--- src/rtl/seg_display_sched_if.sv ---
// Bundle between the display requesters and the seven-segment scheduler.
// The slave modport is the scheduler side.
interface seg_display_sched_if #(
  parameter int unsigned NUM_REQ = 4
);
  localparam int unsigned OW = $clog2(NUM_REQ);

  logic [NUM_REQ-1:0]    req;
  logic [NUM_REQ*16-1:0] req_data;
  logic                  lock;
  logic [15:0]           disp_data;
  logic                  disp_valid;
  logic [NUM_REQ-1:0]    grant;
  logic [OW-1:0]         owner;
  logic                  switch_pulse;

  modport master (
    output req, req_data, lock,
    input  disp_data, disp_valid, grant, owner, switch_pulse
  );

  modport slave (
    input  req, req_data, lock,
    output disp_data, disp_valid, grant, owner, switch_pulse
  );
endinterface

--- src/rtl/seg_display_sched.sv ---
// Round-robin owner scheduler for the shared 4-digit seven-segment display,
// with a minimum dwell per owner and a lock that freezes the current owner.
module seg_display_sched #(
  parameter int unsigned NUM_REQ     = 4,
  parameter int unsigned HOLD_CYCLES = 50000000
) (
  input logic               clk,
  input logic               rst,
  seg_display_sched_if.slave bus
);
  localparam int unsigned OW = $clog2(NUM_REQ);
  localparam int unsigned DW = $clog2(HOLD_CYCLES);

  typedef enum logic {IDLE, SHOW} state_t;

  state_t             state_q, state_n;
  logic [OW-1:0]      owner_q, owner_n;
  logic [OW-1:0]      ptr_q, ptr_n;
  logic [NUM_REQ-1:0] grant_q, grant_n;
  logic [DW-1:0]      dwell_q, dwell_n;
  logic [15:0]        data_q, data_n;
  logic               valid_q, valid_n;
  logic               pulse_q, pulse_n;

  logic [15:0]        data_arr [NUM_REQ];
  logic [NUM_REQ-1:0] cand;
  logic               pick_found;
  logic [OW-1:0]      pick_idx;
  logic               req_own;
  logic               expired;
  logic               take;

  function automatic logic [OW-1:0] wrap_idx(input logic [OW-1:0] base,
                                             input int unsigned    k);
    int unsigned s;
    s = 32'(base) + k;
    return OW'(s % NUM_REQ);
  endfunction

  for (genvar g = 0; g < NUM_REQ; g++) begin : g_unpack
    assign data_arr[g] = bus.req_data[16*g +: 16];
  end

  // Current owner never competes in its own re-arbitration.
  assign cand    = bus.req & ~grant_q;
  assign req_own = bus.req[owner_q];
  assign expired = (dwell_q == DW'(HOLD_CYCLES - 1));

  // First candidate at or after the round-robin pointer, with wrap.
  always_comb begin
    pick_found = 1'b0;
    pick_idx   = '0;
    for (int unsigned k = 0; k < NUM_REQ; k++) begin
      if (!pick_found && cand[wrap_idx(ptr_q, k)]) begin
        pick_found = 1'b1;
        pick_idx   = wrap_idx(ptr_q, k);
      end
    end
  end

  always_comb begin
    state_n = state_q;
    owner_n = owner_q;
    ptr_n   = ptr_q;
    grant_n = grant_q;
    dwell_n = dwell_q;
    data_n  = data_q;
    valid_n = valid_q;
    pulse_n = 1'b0;
    take    = 1'b0;
    case (state_q)
      IDLE: begin
        if (pick_found) take = 1'b1;
      end
      SHOW: begin
        data_n = data_arr[owner_q];
        if (!req_own || (expired && !bus.lock)) begin
          if (pick_found) begin
            take = 1'b1;
          end else if (!req_own) begin
            state_n = IDLE;
            grant_n = '0;
            valid_n = 1'b0;
          end else begin
            dwell_n = '0;
          end
        end else if (!expired) begin
          // Held at expiry value while locked, so release acts on the next edge.
          dwell_n = dwell_q + DW'(1);
        end
      end
      default: state_n = IDLE;
    endcase
    if (take) begin
      state_n           = SHOW;
      owner_n           = pick_idx;
      ptr_n             = wrap_idx(pick_idx, 1);
      grant_n           = '0;
      grant_n[pick_idx] = 1'b1;
      dwell_n           = '0;
      valid_n           = 1'b1;
      pulse_n           = 1'b1;
    end
  end

  always_ff @(posedge clk or posedge rst) begin
    if (rst) begin
      state_q <= IDLE;
      owner_q <= '0;
      ptr_q   <= '0;
      grant_q <= '0;
      dwell_q <= '0;
      data_q  <= 16'h0000;
      valid_q <= 1'b0;
      pulse_q <= 1'b0;
    end else begin
      state_q <= state_n;
      owner_q <= owner_n;
      ptr_q   <= ptr_n;
      grant_q <= grant_n;
      dwell_q <= dwell_n;
      data_q  <= data_n;
      valid_q <= valid_n;
      pulse_q <= pulse_n;
    end
  end

  assign bus.disp_data    = data_q;
  assign bus.disp_valid   = valid_q;
  assign bus.grant        = grant_q;
  assign bus.owner        = owner_q;
  assign bus.switch_pulse = pulse_q;
endmodule

--- src/flat_wrapper.sv ---
// flat-port wrapper written by rule: the top's interface ports become plain ports
module seg_display_sched_flat 
#(
  parameter int unsigned NUM_REQ     = 4,
  parameter int unsigned HOLD_CYCLES = 50000000
)
  (clk, rst, bus_req, bus_req_data, bus_lock, bus_disp_data, bus_disp_valid, bus_grant, bus_owner, bus_switch_pulse);
  seg_display_sched_if #(.NUM_REQ(NUM_REQ)) bus_i ();
  input logic clk;
  input logic rst;
  input wire logic [$bits(bus_i.req)-1:0] bus_req;
  input wire logic [$bits(bus_i.req_data)-1:0] bus_req_data;
  input wire logic [$bits(bus_i.lock)-1:0] bus_lock;
  output wire logic [$bits(bus_i.disp_data)-1:0] bus_disp_data;
  output wire logic [$bits(bus_i.disp_valid)-1:0] bus_disp_valid;
  output wire logic [$bits(bus_i.grant)-1:0] bus_grant;
  output wire logic [$bits(bus_i.owner)-1:0] bus_owner;
  output wire logic [$bits(bus_i.switch_pulse)-1:0] bus_switch_pulse;
  assign bus_i.req = bus_req;
  assign bus_i.req_data = bus_req_data;
  assign bus_i.lock = bus_lock;
  assign bus_disp_data = bus_i.disp_data;
  assign bus_disp_valid = bus_i.disp_valid;
  assign bus_grant = bus_i.grant;
  assign bus_owner = bus_i.owner;
  assign bus_switch_pulse = bus_i.switch_pulse;
  seg_display_sched #(.NUM_REQ(NUM_REQ), .HOLD_CYCLES(HOLD_CYCLES)) u_core (.clk(clk), .rst(rst), .bus(bus_i));
endmodule
--- config.mk ---
export PLATFORM = ihp-sg13g2
export DESIGN_NAME = seg_display_sched_flat
export DESIGN_NICKNAME = d
export VERILOG_FILES = /design/src/rtl/seg_display_sched_if.sv /design/src/rtl/seg_display_sched.sv /design/src/flat_wrapper.sv
export SDC_FILE = /design/constraint.sdc
export NUM_CORES = 1
export LEC_CHECK = 0
export ABC_AREA = 1
export BUFFER_PORTS_ARGS = -buffer_cell sg13g2_buf_1
export CORE_MARGIN = 24
export CORE_UTILIZATION = 35
export CTS_BUF_LIST = sg13g2_buf_4 sg13g2_buf_8 sg13g2_buf_16
export CTS_CLUSTER_SIZE = 8
export DETAILED_ROUTE_END_ITERATION = 8
export PLACE_DENSITY_LB_ADDON = 0.05
export SLEW_MARGIN = 20
export SYNTH_ARGS = -nofsm -noshare
export SYNTH_HDL_FRONTEND = slang
export SYNTH_SLANG_ARGS = --single-unit
--- constraint.sdc ---
create_clock -name clk -period 4.16 [get_ports clk]
set_input_delay 0.208 -clock clk [delete_from_list [all_inputs] [get_ports clk]]
set_output_delay 0.208 -clock clk [all_outputs]
set_load 0.02 [all_outputs]
== Word level (Yosys, flattened, before mapping) ==
Index checks and enable logic that the tools add are counted.

* Bits of input ports: 71
* Bits in registers: 53
* Word-level logic and storage cells: 94
* Output and inout port bits: 24

* Bitwise logic cells: 4
* Add/subtract/negate cells: 5
* Order comparisons: 8
* Equal/unequal tests: 6
* Reductions and logical operators: 15
* Multiplexer cells: 48

{| class="wikitable"
|+ Operators with widths
! kind !! number
|-
| $mux W26 || 6
|-
| $bmux W16 S2 || 1
|-
| $mux W16 || 2
|-
| $add A26 B1 Y26 const B || 1
|-
| $eq A26 B26 Y1 const B || 1
|-
| $mux W1 || 23
|-
| $mux W4 || 5
|-
| $lt A2 B3 Y1 const B || 6
|-
| $bmux W1 S2 || 5
|-
| $mux W2 || 4
|-
| $reduce_and A4 Y1 || 2
|-
| $ne A3 B3 Y1 const B || 2
|-
| $logic_and A1 B1 Y1 || 5
|-
| $logic_not A1 Y1 || 5
|-
| $add A2 B1 Y2 const B || 2
|-
| $add A2 B2 Y2 const B || 2
|-
| $and A4 B4 Y4 || 1
|-
| $ne A2 B2 Y1 const B || 2
|-
| $not A4 Y4 || 1
|-
| $reduce_bool A2 Y1 || 2
|-
| $ge A3 B3 Y1 const B || 1
|-
| $ne A3 B1 Y1 const B || 1
|-
| $not A2 Y3 || 1
|-
| $demux W1 S2 || 1
|-
| 4 further kinds || 4
|}

== Depth between registers and ports, before layout ==
Gate-level depths: netlist (run 1).

* Word-level depth: 19
* Depth in mapped cells: 14
* Depth with buffers taken out: 14

== Least setup slack after synthesis (run 1) ==
Ideal clock, no wire load.

* Kind: flip-flop to flip-flop
* Start point: register u_core.dwell_q[0]
* End point: register u_core.dwell_q[25]
* Data required time: 4.042 ns
* Setup slack: 2.661 ns
* Setup time: 0.118 ns
* Period minus slack after synthesis: 1.499 ns
* Arrival: 1.381 ns
* Path buffers: 0
* Stages on the path, launching flop included: 11
* Cell sequence: dfrbpq_1 -> nand2_2 -> nor3_2 -> nand4_1 -> nor3_2 -> nand4_1 -> nor2_1 -> nand2_2 -> nor2b_1 -> nand4_1 -> nor2b_1

* Cells in the longest elaborated chain, start to end: 7
* Elaborated cells on any way between the ends: 15
* Classes of those cells: add/sub: 1; eq/ne: 4; mux: 6; reduce/logical: 4

{| class="wikitable"
|+ RTL lines
! item !! line !! source
|-
| start, declared || seg_display_sched.sv:20 || <nowiki>logic [DW-1:0] dwell_q, dwell_n;</nowiki>
|-
| start signal, assigned || seg_display_sched.sv:121 || <nowiki>dwell_q <= dwell_n;</nowiki>
|-
| branches (longest 7 deep; another with $add A26 B1 Y26) || -- ||
|}

Several ways; the timed one is not identified. The select of a mux whose other input is x is not followed.
A chain may end at the register's enable or synchronous reset.

== Final worst setup path (run 1) ==
* Start point: register u_core.dwell_q[0]
* End point: register u_core.dwell_q[14]

Same word-level chain as after synthesis.

==> results of run 1 <==
==> worst paths after layout <==
path                       cells past startpoint                from                      end  slack, ns
setup / recovery                              13   u_core.dwell_q[0]       u_core.dwell_q[14]       2.00
hold / removal                                 4    bus_req_data[50]  u_core.bus.disp_data[2]       0.27
setup reg to reg                              13   u_core.dwell_q[0]       u_core.dwell_q[14]       2.00
hold reg to reg                                2  u_core.dwell_q[15]       u_core.dwell_q[15]       0.30
max in group asynchronous                      4                 rst        u_core.dwell_q[5]       3.30
min in group asynchronous                      2                 rst  u_core.bus.disp_data[5]       0.33
==> layout make-up <==
cell class / count / area share [%]
Clock buffer: 9 / 1.975
Multi-Input combinational cell: 277 / 39.55
Sequential cell: 53 / 39.25
Inverter: 67 / 5.595
Timing Repair Buffer: 122 / 13.38
Clock inverter: 3 / 0.2468
==> worst reg2reg max path, stage delays in order (launching register included) <==
cell and delay [ns]:
dfrbpq_1 0.23, nand2_2 0.08, nor3_2 0.15, nand4_1 0.27
inv_1 0.12, nand3b_1 0.17, nand2_1 0.07, nand2_2 0.12
nand2_2 0.09, buf_1 0.19, buf_1 0.23, inv_2 0.14
a21oi_1 0.12, o21ai_1 0.07
==> state kept, by name (all words and copies together), names as in the netlist <==
signal / flops
u_core.bus.grant: 4
u_core.bus.disp_data: 16
u_core.dwell_q: 26
u_core.bus.owner: 2
u_core.ptr_q: 2
u_core.bus.switch_pulse: 1
u_core.bus.disp_valid: 1
u_core.state_q: 1
==> cells by family (layout without fill, tap and decap cells) <==
family | after synthesis | in the layout
flops | 53 | 53
xor+xnor | 3 | 3
simple gates | 145 | 145
buf+inv | 81 | 201
compound gates | 113 | 113
mux | 16 | 16
==> Yosys cell counts <==
library cell / count / area share [%]
nand3b_1: 2 / 0.45
dfrbpq_1: 53 / 46
buf_4: 1 / 0.25
nor2b_1: 7 / 1.1
nand2b_2: 1 / 0.25
nand3_1: 22 / 3.5
xnor2_1: 3 / 0.76
a21o_1: 3 / 0.67
o21ai_1: 80 / 13
nand2_2: 5 / 0.96
nor3_2: 3 / 0.86
nor4_1: 1 / 0.19
nand4_1: 5 / 0.96
buf_2: 1 / 0.16
nor2_2: 3 / 0.57
and3_1: 1 / 0.22
nand2_1: 51 / 6.5
nor2_1: 32 / 4.1
a21oi_2: 1 / 0.25
buf_1: 12 / 1.5
nor4_2: 1 / 0.38
a21oi_1: 29 / 4.6
mux2_1: 16 / 5.1
and2_1: 1 / 0.16
inv_1: 64 / 6.1
nor3_1: 7 / 1.1
inv_2: 3 / 0.38
nand2b_1: 3 / 0.48
==> layer usage <==
metal	global-route usage, %	share of wire [%]
Metal5	0	0
Metal3	9.114	45
Metal2	14.28	55
Metal4	0	0.65
==> per-stage QoR <==
step           instance area, sq um  utilization (%)  power, mW  hold WS (ns)
2_1_floorplan                  5694                -     0.6754        0.2700
3_3_place_gp                   6468            40.77     0.6950        0.2887
3_5_place_dp                   6468            40.77     0.6949        0.2906
4_1_cts                        6615            41.69     0.8899        0.2553
5_1_grt                        6615            41.69     0.9122        0.2561
6_report                       6615            41.69     0.8801        0.2678
==> power breakdown <==
group / switching [mW] / internal [mW]
logic: 0.0172 / 0.0147
clock network: 0.112 / 0.0821
registers: 0 / 0.653
==> cell usage in the layout (no fill, tap or decap), drive strengths merged, types with 10 or more instances in the layout <==
cell / count
mux2: 16
nor3: 10
o21ai: 80
dfrbpq: 53
inv: 70
nand3: 22
a21oi: 30
buf: 131
nor2: 35
nand2: 56
==> results.toml, run 1 <==
[status]
status = "finished clean"

[sta]
hold_viol = 0
fin_ws_ns = 1.998
rsz0062_at_grt = "no"
skew_ns = 0.008433
period_share_pct = 51.98
setup_viol = 0
drv_fanout = 0
worst_slew_pin_slew_ns = 0.2922
setup_tns_ns = 0
slew_viol_final = 0
finalCriticalPeriod_ns = 2.162
max_freq_ghz = 0.4625
slew_headroom_pct = 88.35

[clocking]
cts_resized = 0
cts_sinks = 53
holdBufCountCts = 0
cts_max_path_buffers = 2
clkTransAtPathRegs_ns = 0.05
h-tree-depth = 3
cts_setup_buffers = 0
insertion_delay_ns = 0.24
cts_root_buffer = "buf_4"
cts_tree = "built"
cts_buffers = 9

[cells_and_area]
insertedDiodeCount = 0
area_growth_pct = 16.19
nets = 601
fin_cells = 531
drive_above_1_share_pct = 4.896
regArea_sq_um = 2596
multiInputGateArea_sq_um = 2616
fillers = 1025

[setup_path]
critical_path_class = "reg2reg"
max_stage_delay_ns = 0.27
crit_required_ns = 4.28
startpoint_type = "flip-flop"
cp_slowest_cell = "nand4_1"
cp_cell_sequence = "nand2_2, nor3_2, nand4_1, inv_1, nand3b_1, nand2_1, nand2_2, nand2_2, buf_1, buf_1, inv_2, a21oi_1, o21ai_1"
cp_common_cell = "nand2_2"
critPathTopFamily = "simple AND/OR/NAND/NOR gates"
arrival_ns = 2.29
worstPathMaxFanout = 8
cp.buffers_inverters = 4
cp-end-kind = "flip-flop"

[floorplanning]
die_x_microns = 175.5
taps = 0
num_rows = 33
fp.dieH_microns = 175.5
core_sq_um = 15870
ios = 95
start_util_pct = 35.88
die_area_sq_um = 30820

[synthesis]
syn_area_per_cell_sq_um = 13.85
synthSimpleGateAreaFrac_pct = 21.80
synth_comb_area_leader = "simple AND/OR/NAND/NOR gates"
yosysSeqAreaShare_pct = 45.60
muxShareOfSynthArea_pct = 5.099
synth_area_sq_um = 5694
synth_xor_area_share_pct = 0.7648
synth_compound_gate_area_share_pct = 18.29
yosys.cell_types.count = 28
synth-seq-cells = 53
yosysWarnings = 1
synth_cells = 411
synth_fp_nets = 482

[detailed_routing]
drt-vias-per-instance = 5.719
dr.pass1.iters = 4
postRouteAntennaNets = 0
totalWireLength_microns = 12870
dr_wl_metal4_microns = 84
wl_per_cell_microns = 24.24
dr_wl_metal3_microns = 5750
drt-initial-drc-count = 135
wl_metal2_microns = 7034
vias = 3037
drc = 0

[place]
gp_congestion = 0.5822
dp_slack_ns = 1.942
dp_hpwl_microns = 10640
place_inst = 519
port_buffers = 94

[hold_path]
hp-class = "in2reg"

[grt]
grt_overflow = 0
track_usage_pct = 5.706
grt_max_degree = 9
grt_pass1_vias = 3112
antenna_found_initial = 0
grt_pass1_wl_microns = 19880

[power]
peakVddDrop_mv = 2.836
leakage_nw = 597.1
pwr_density_cell_nw_per_um2 = 133.0

[job]
max-cap-violations = 0
(Power assumes the default switching activity.)
==> inputs of run 2 (changes only) <==
==> constraint.sdc (replaced) <==
create_clock -name clk -period 2 [get_ports clk]
set_input_delay 0.1 -clock clk [delete_from_list [all_inputs] [get_ports clk]]
set_output_delay 0.1 -clock clk [all_outputs]
set_load 0.02 [all_outputs]
==> run 2 against run 1 <==
Compared with the run above:
- sequential cell count unchanged
- via count down 0.72%
- clock power up 110%
- global-route usage about the same
- wire length about the same
- final area up 0.74%
- highest routed layer unchanged
- critical path depth down 2
- non-clock buffer count up 4
- count of clock-buffer cells in the layout unchanged
- setup slack worse by 1.8 ns
==> results.toml, run 2 (same netlist as run 1, synthesis figures left out) <==
[status]
status = "finished clean"

[cells_and_area]
area_growth_pct = 17.05
final_common_cell = "buf_1"
insertedDiodeCount = 0
drive_above_1_share_pct = 5.794
fin_cells = 535
nets = 605
layout_common_cells = "buf_1 (122), o21ai_1 (80), inv_1 (67)"
regMostFlops = "u_core.dwell_q"
largest_reg_flops = 26
final_util_pct = 42.00

[grt]
grt_pass1_vias = 3100
antenna_found_initial = 0
grt_overflow = 0
grt_pass1_wl_microns = 19990
grt_max_degree = 9
track_usage_pct = 5.694

[power]
leakage_nw = 596.5
combPwrFrac_pct = 3.7
pwr_density_cell_nw_per_um2 = 274.7
p_int_mw = 1.561
p_switching_mw = 0.2689
seqPwrFrac_pct = 74.2
peakVddDrop_mv = 3.773
pwr-share-clk_pct = 22.1
netSwitchingFraction_pct = 14.69

[hold_path]
hold_path_depth = 4
min_to = "u_core.bus.disp_data[4]"
hold_start = "bus_req_data[52]"
hp-class = "in2reg"

[sta]
setup_viol = 0
finalCriticalPeriod_ns = 1.754
hold_ws_ns = 0.1555
drv_fanout = 0
setup_tns_ns = 0
worst_slew_pin_slew_ns = 0.2967
max_freq_ghz = 0.5702
slew_viol_final = 0
rsz0062_at_grt = "no"
hold_viol = 0
skew_ns = 0.009877
slew_headroom_pct = 88.17
period_share_pct = 87.69

[detailed_routing]
vias = 3015
totalWireLength_microns = 12870
postRouteAntennaNets = 0
drt-initial-drc-count = 110
wl_metal2_microns = 6953
drc = 0
wl_per_cell_microns = 24.05
drt-vias-per-instance = 5.636
dr_wl_metal4_microns = 133
dr_wl_metal3_microns = 5780
dr.pass1.iters = 4

[setup_path]
cp_slowest_cell = "nand4_1"
rr_startpoint = "u_core.dwell_q[0]"
cp_common_cell = "nand2_2"
critical_path_class = "reg2reg"
rr_worst_depth = 11
cp-end-kind = "flip-flop"
startpoint_type = "flip-flop"
r2r_slack_ns = 0.25
worstPathMaxFanout = 8
r2r-end = "u_core.dwell_q[25]"
max_stage_delay_ns = 0.27
crit_required_ns = 2.13
cp_cell_sequence = "nand2_2, nor3_2, nand4_1, inv_1, nand3b_1, nand2_1, nand2_2, nand2_2, buf_1, nand4_1, nor2b_1"
arrival_ns = 1.89

[clocking]
insertion_delay_ns = 0.24
cts_sinks = 53
clkTransAtPathRegs_ns = 0.06
cts_root_buffer = "buf_4"
holdBufCountCts = 0
cts_max_path_buffers = 2
cts_buffers = 9
cts_tree = "built"
h-tree-depth = 3

[floorplanning]
num_rows = 33
ios = 95
die_x_microns = 175.5
fp.dieH_microns = 175.5
core_sq_um = 15870
die_area_sq_um = 30820
start_util_pct = 35.88
taps = 0

[job]
max-cap-violations = 0

[place]
gp_congestion = 0.5817
dp_hpwl_microns = 10540
place_inst = 522
port_buffers = 94
## run 2: changes by cell type in the layout (fill, tap and decap cells not counted)
cell,previous run,this run
buf_2,0,3
buf_4,9,10
nor3_1,7,6
nor3_2,3,4
## run 2: metal layers
| metal | vias to the layer above | track usage [%] | part of all wire, % |
|---|---|---|---|
| Metal1 | 1640 | - | - |
| Metal2 | 1331 | 13.93 | 54 |
| Metal3 | 44 | 9.340 | 45 |
| Metal4 | 0 | 0 | 1.0 |
| Metal5 | - | 0 | 0 |
## run 2: cell type report
cell class | count | area [sq um]
clock inverter | 3 | 16.33
fill | 1026 | 9203
clock buffer | 9 | 130.6
multi-input combinational | 277 | 2624
timing repair buffer | 126 | 927.2
sequential | 53 | 2596
inverter | 67 | 370.1
## run 2: repair_timing
| action | 4_1_cts | 5_1_grt |
|---|---|---|
| hold endpoints to repair | 0 | 0 |
| setup endpoints to repair | 0 | 4 |
| setup buffers | 0 | 1 |
| resized for setup | 0 | 1 |
## run 2: power groups by stage
stage	registers (mW)	clock network, mW	logic, mW
floorplan	1.38	0	0.0249
global placement	1.38	0	0.0684
detailed placement	1.38	0	0.0680
CTS	1.36	0.419	0.0690
global route	1.36	0.462	0.0765
finish	1.36	0.404	0.0678
## run 2: worst max-delay path by stage
| stage | from | cells past startpoint | endpoint | slack [ns] |
|---|---|---|---|---|
| after floorplan | u_core.dwell_q[0] | 10 | u_core.dwell_q[25] | 0.50 |
| after global placement | u_core.dwell_q[0] | 11 | u_core.dwell_q[25] | 0.27 |
| after detailed placement | u_core.dwell_q[0] | 10 | u_core.dwell_q[24] | 0.19 |
| after CTS | u_core.dwell_q[0] | 10 | u_core.dwell_q[24] | 0.19 |
| after global routing | u_core.dwell_q[0] | 11 | u_core.dwell_q[25] | 0.01 |
| final | u_core.dwell_q[0] | 11 | u_core.dwell_q[25] | 0.25 |
## run 2: metrics by stage
stage | setup slack [ns] | power (mW) | cell area, sq um
after floorplan | 0.5007 | 1.405 | 5694
after global placement | 0.2676 | 1.447 | 6496
after detailed placement | 0.1945 | 1.447 | 6496
after CTS | 0.1916 | 1.846 | 6643
after global routing | 0.009877 | 1.895 | 6664
final | 0.2462 | 1.831 | 6664
## run 2: worst max-delay path, delay by kind of cell (launching register included)
kind / cells / cell delay [ns]
and+or+nand+nor: 9 / 1.15
buffers and inverters: 2 / 0.29
DFF: 1 / 0.22
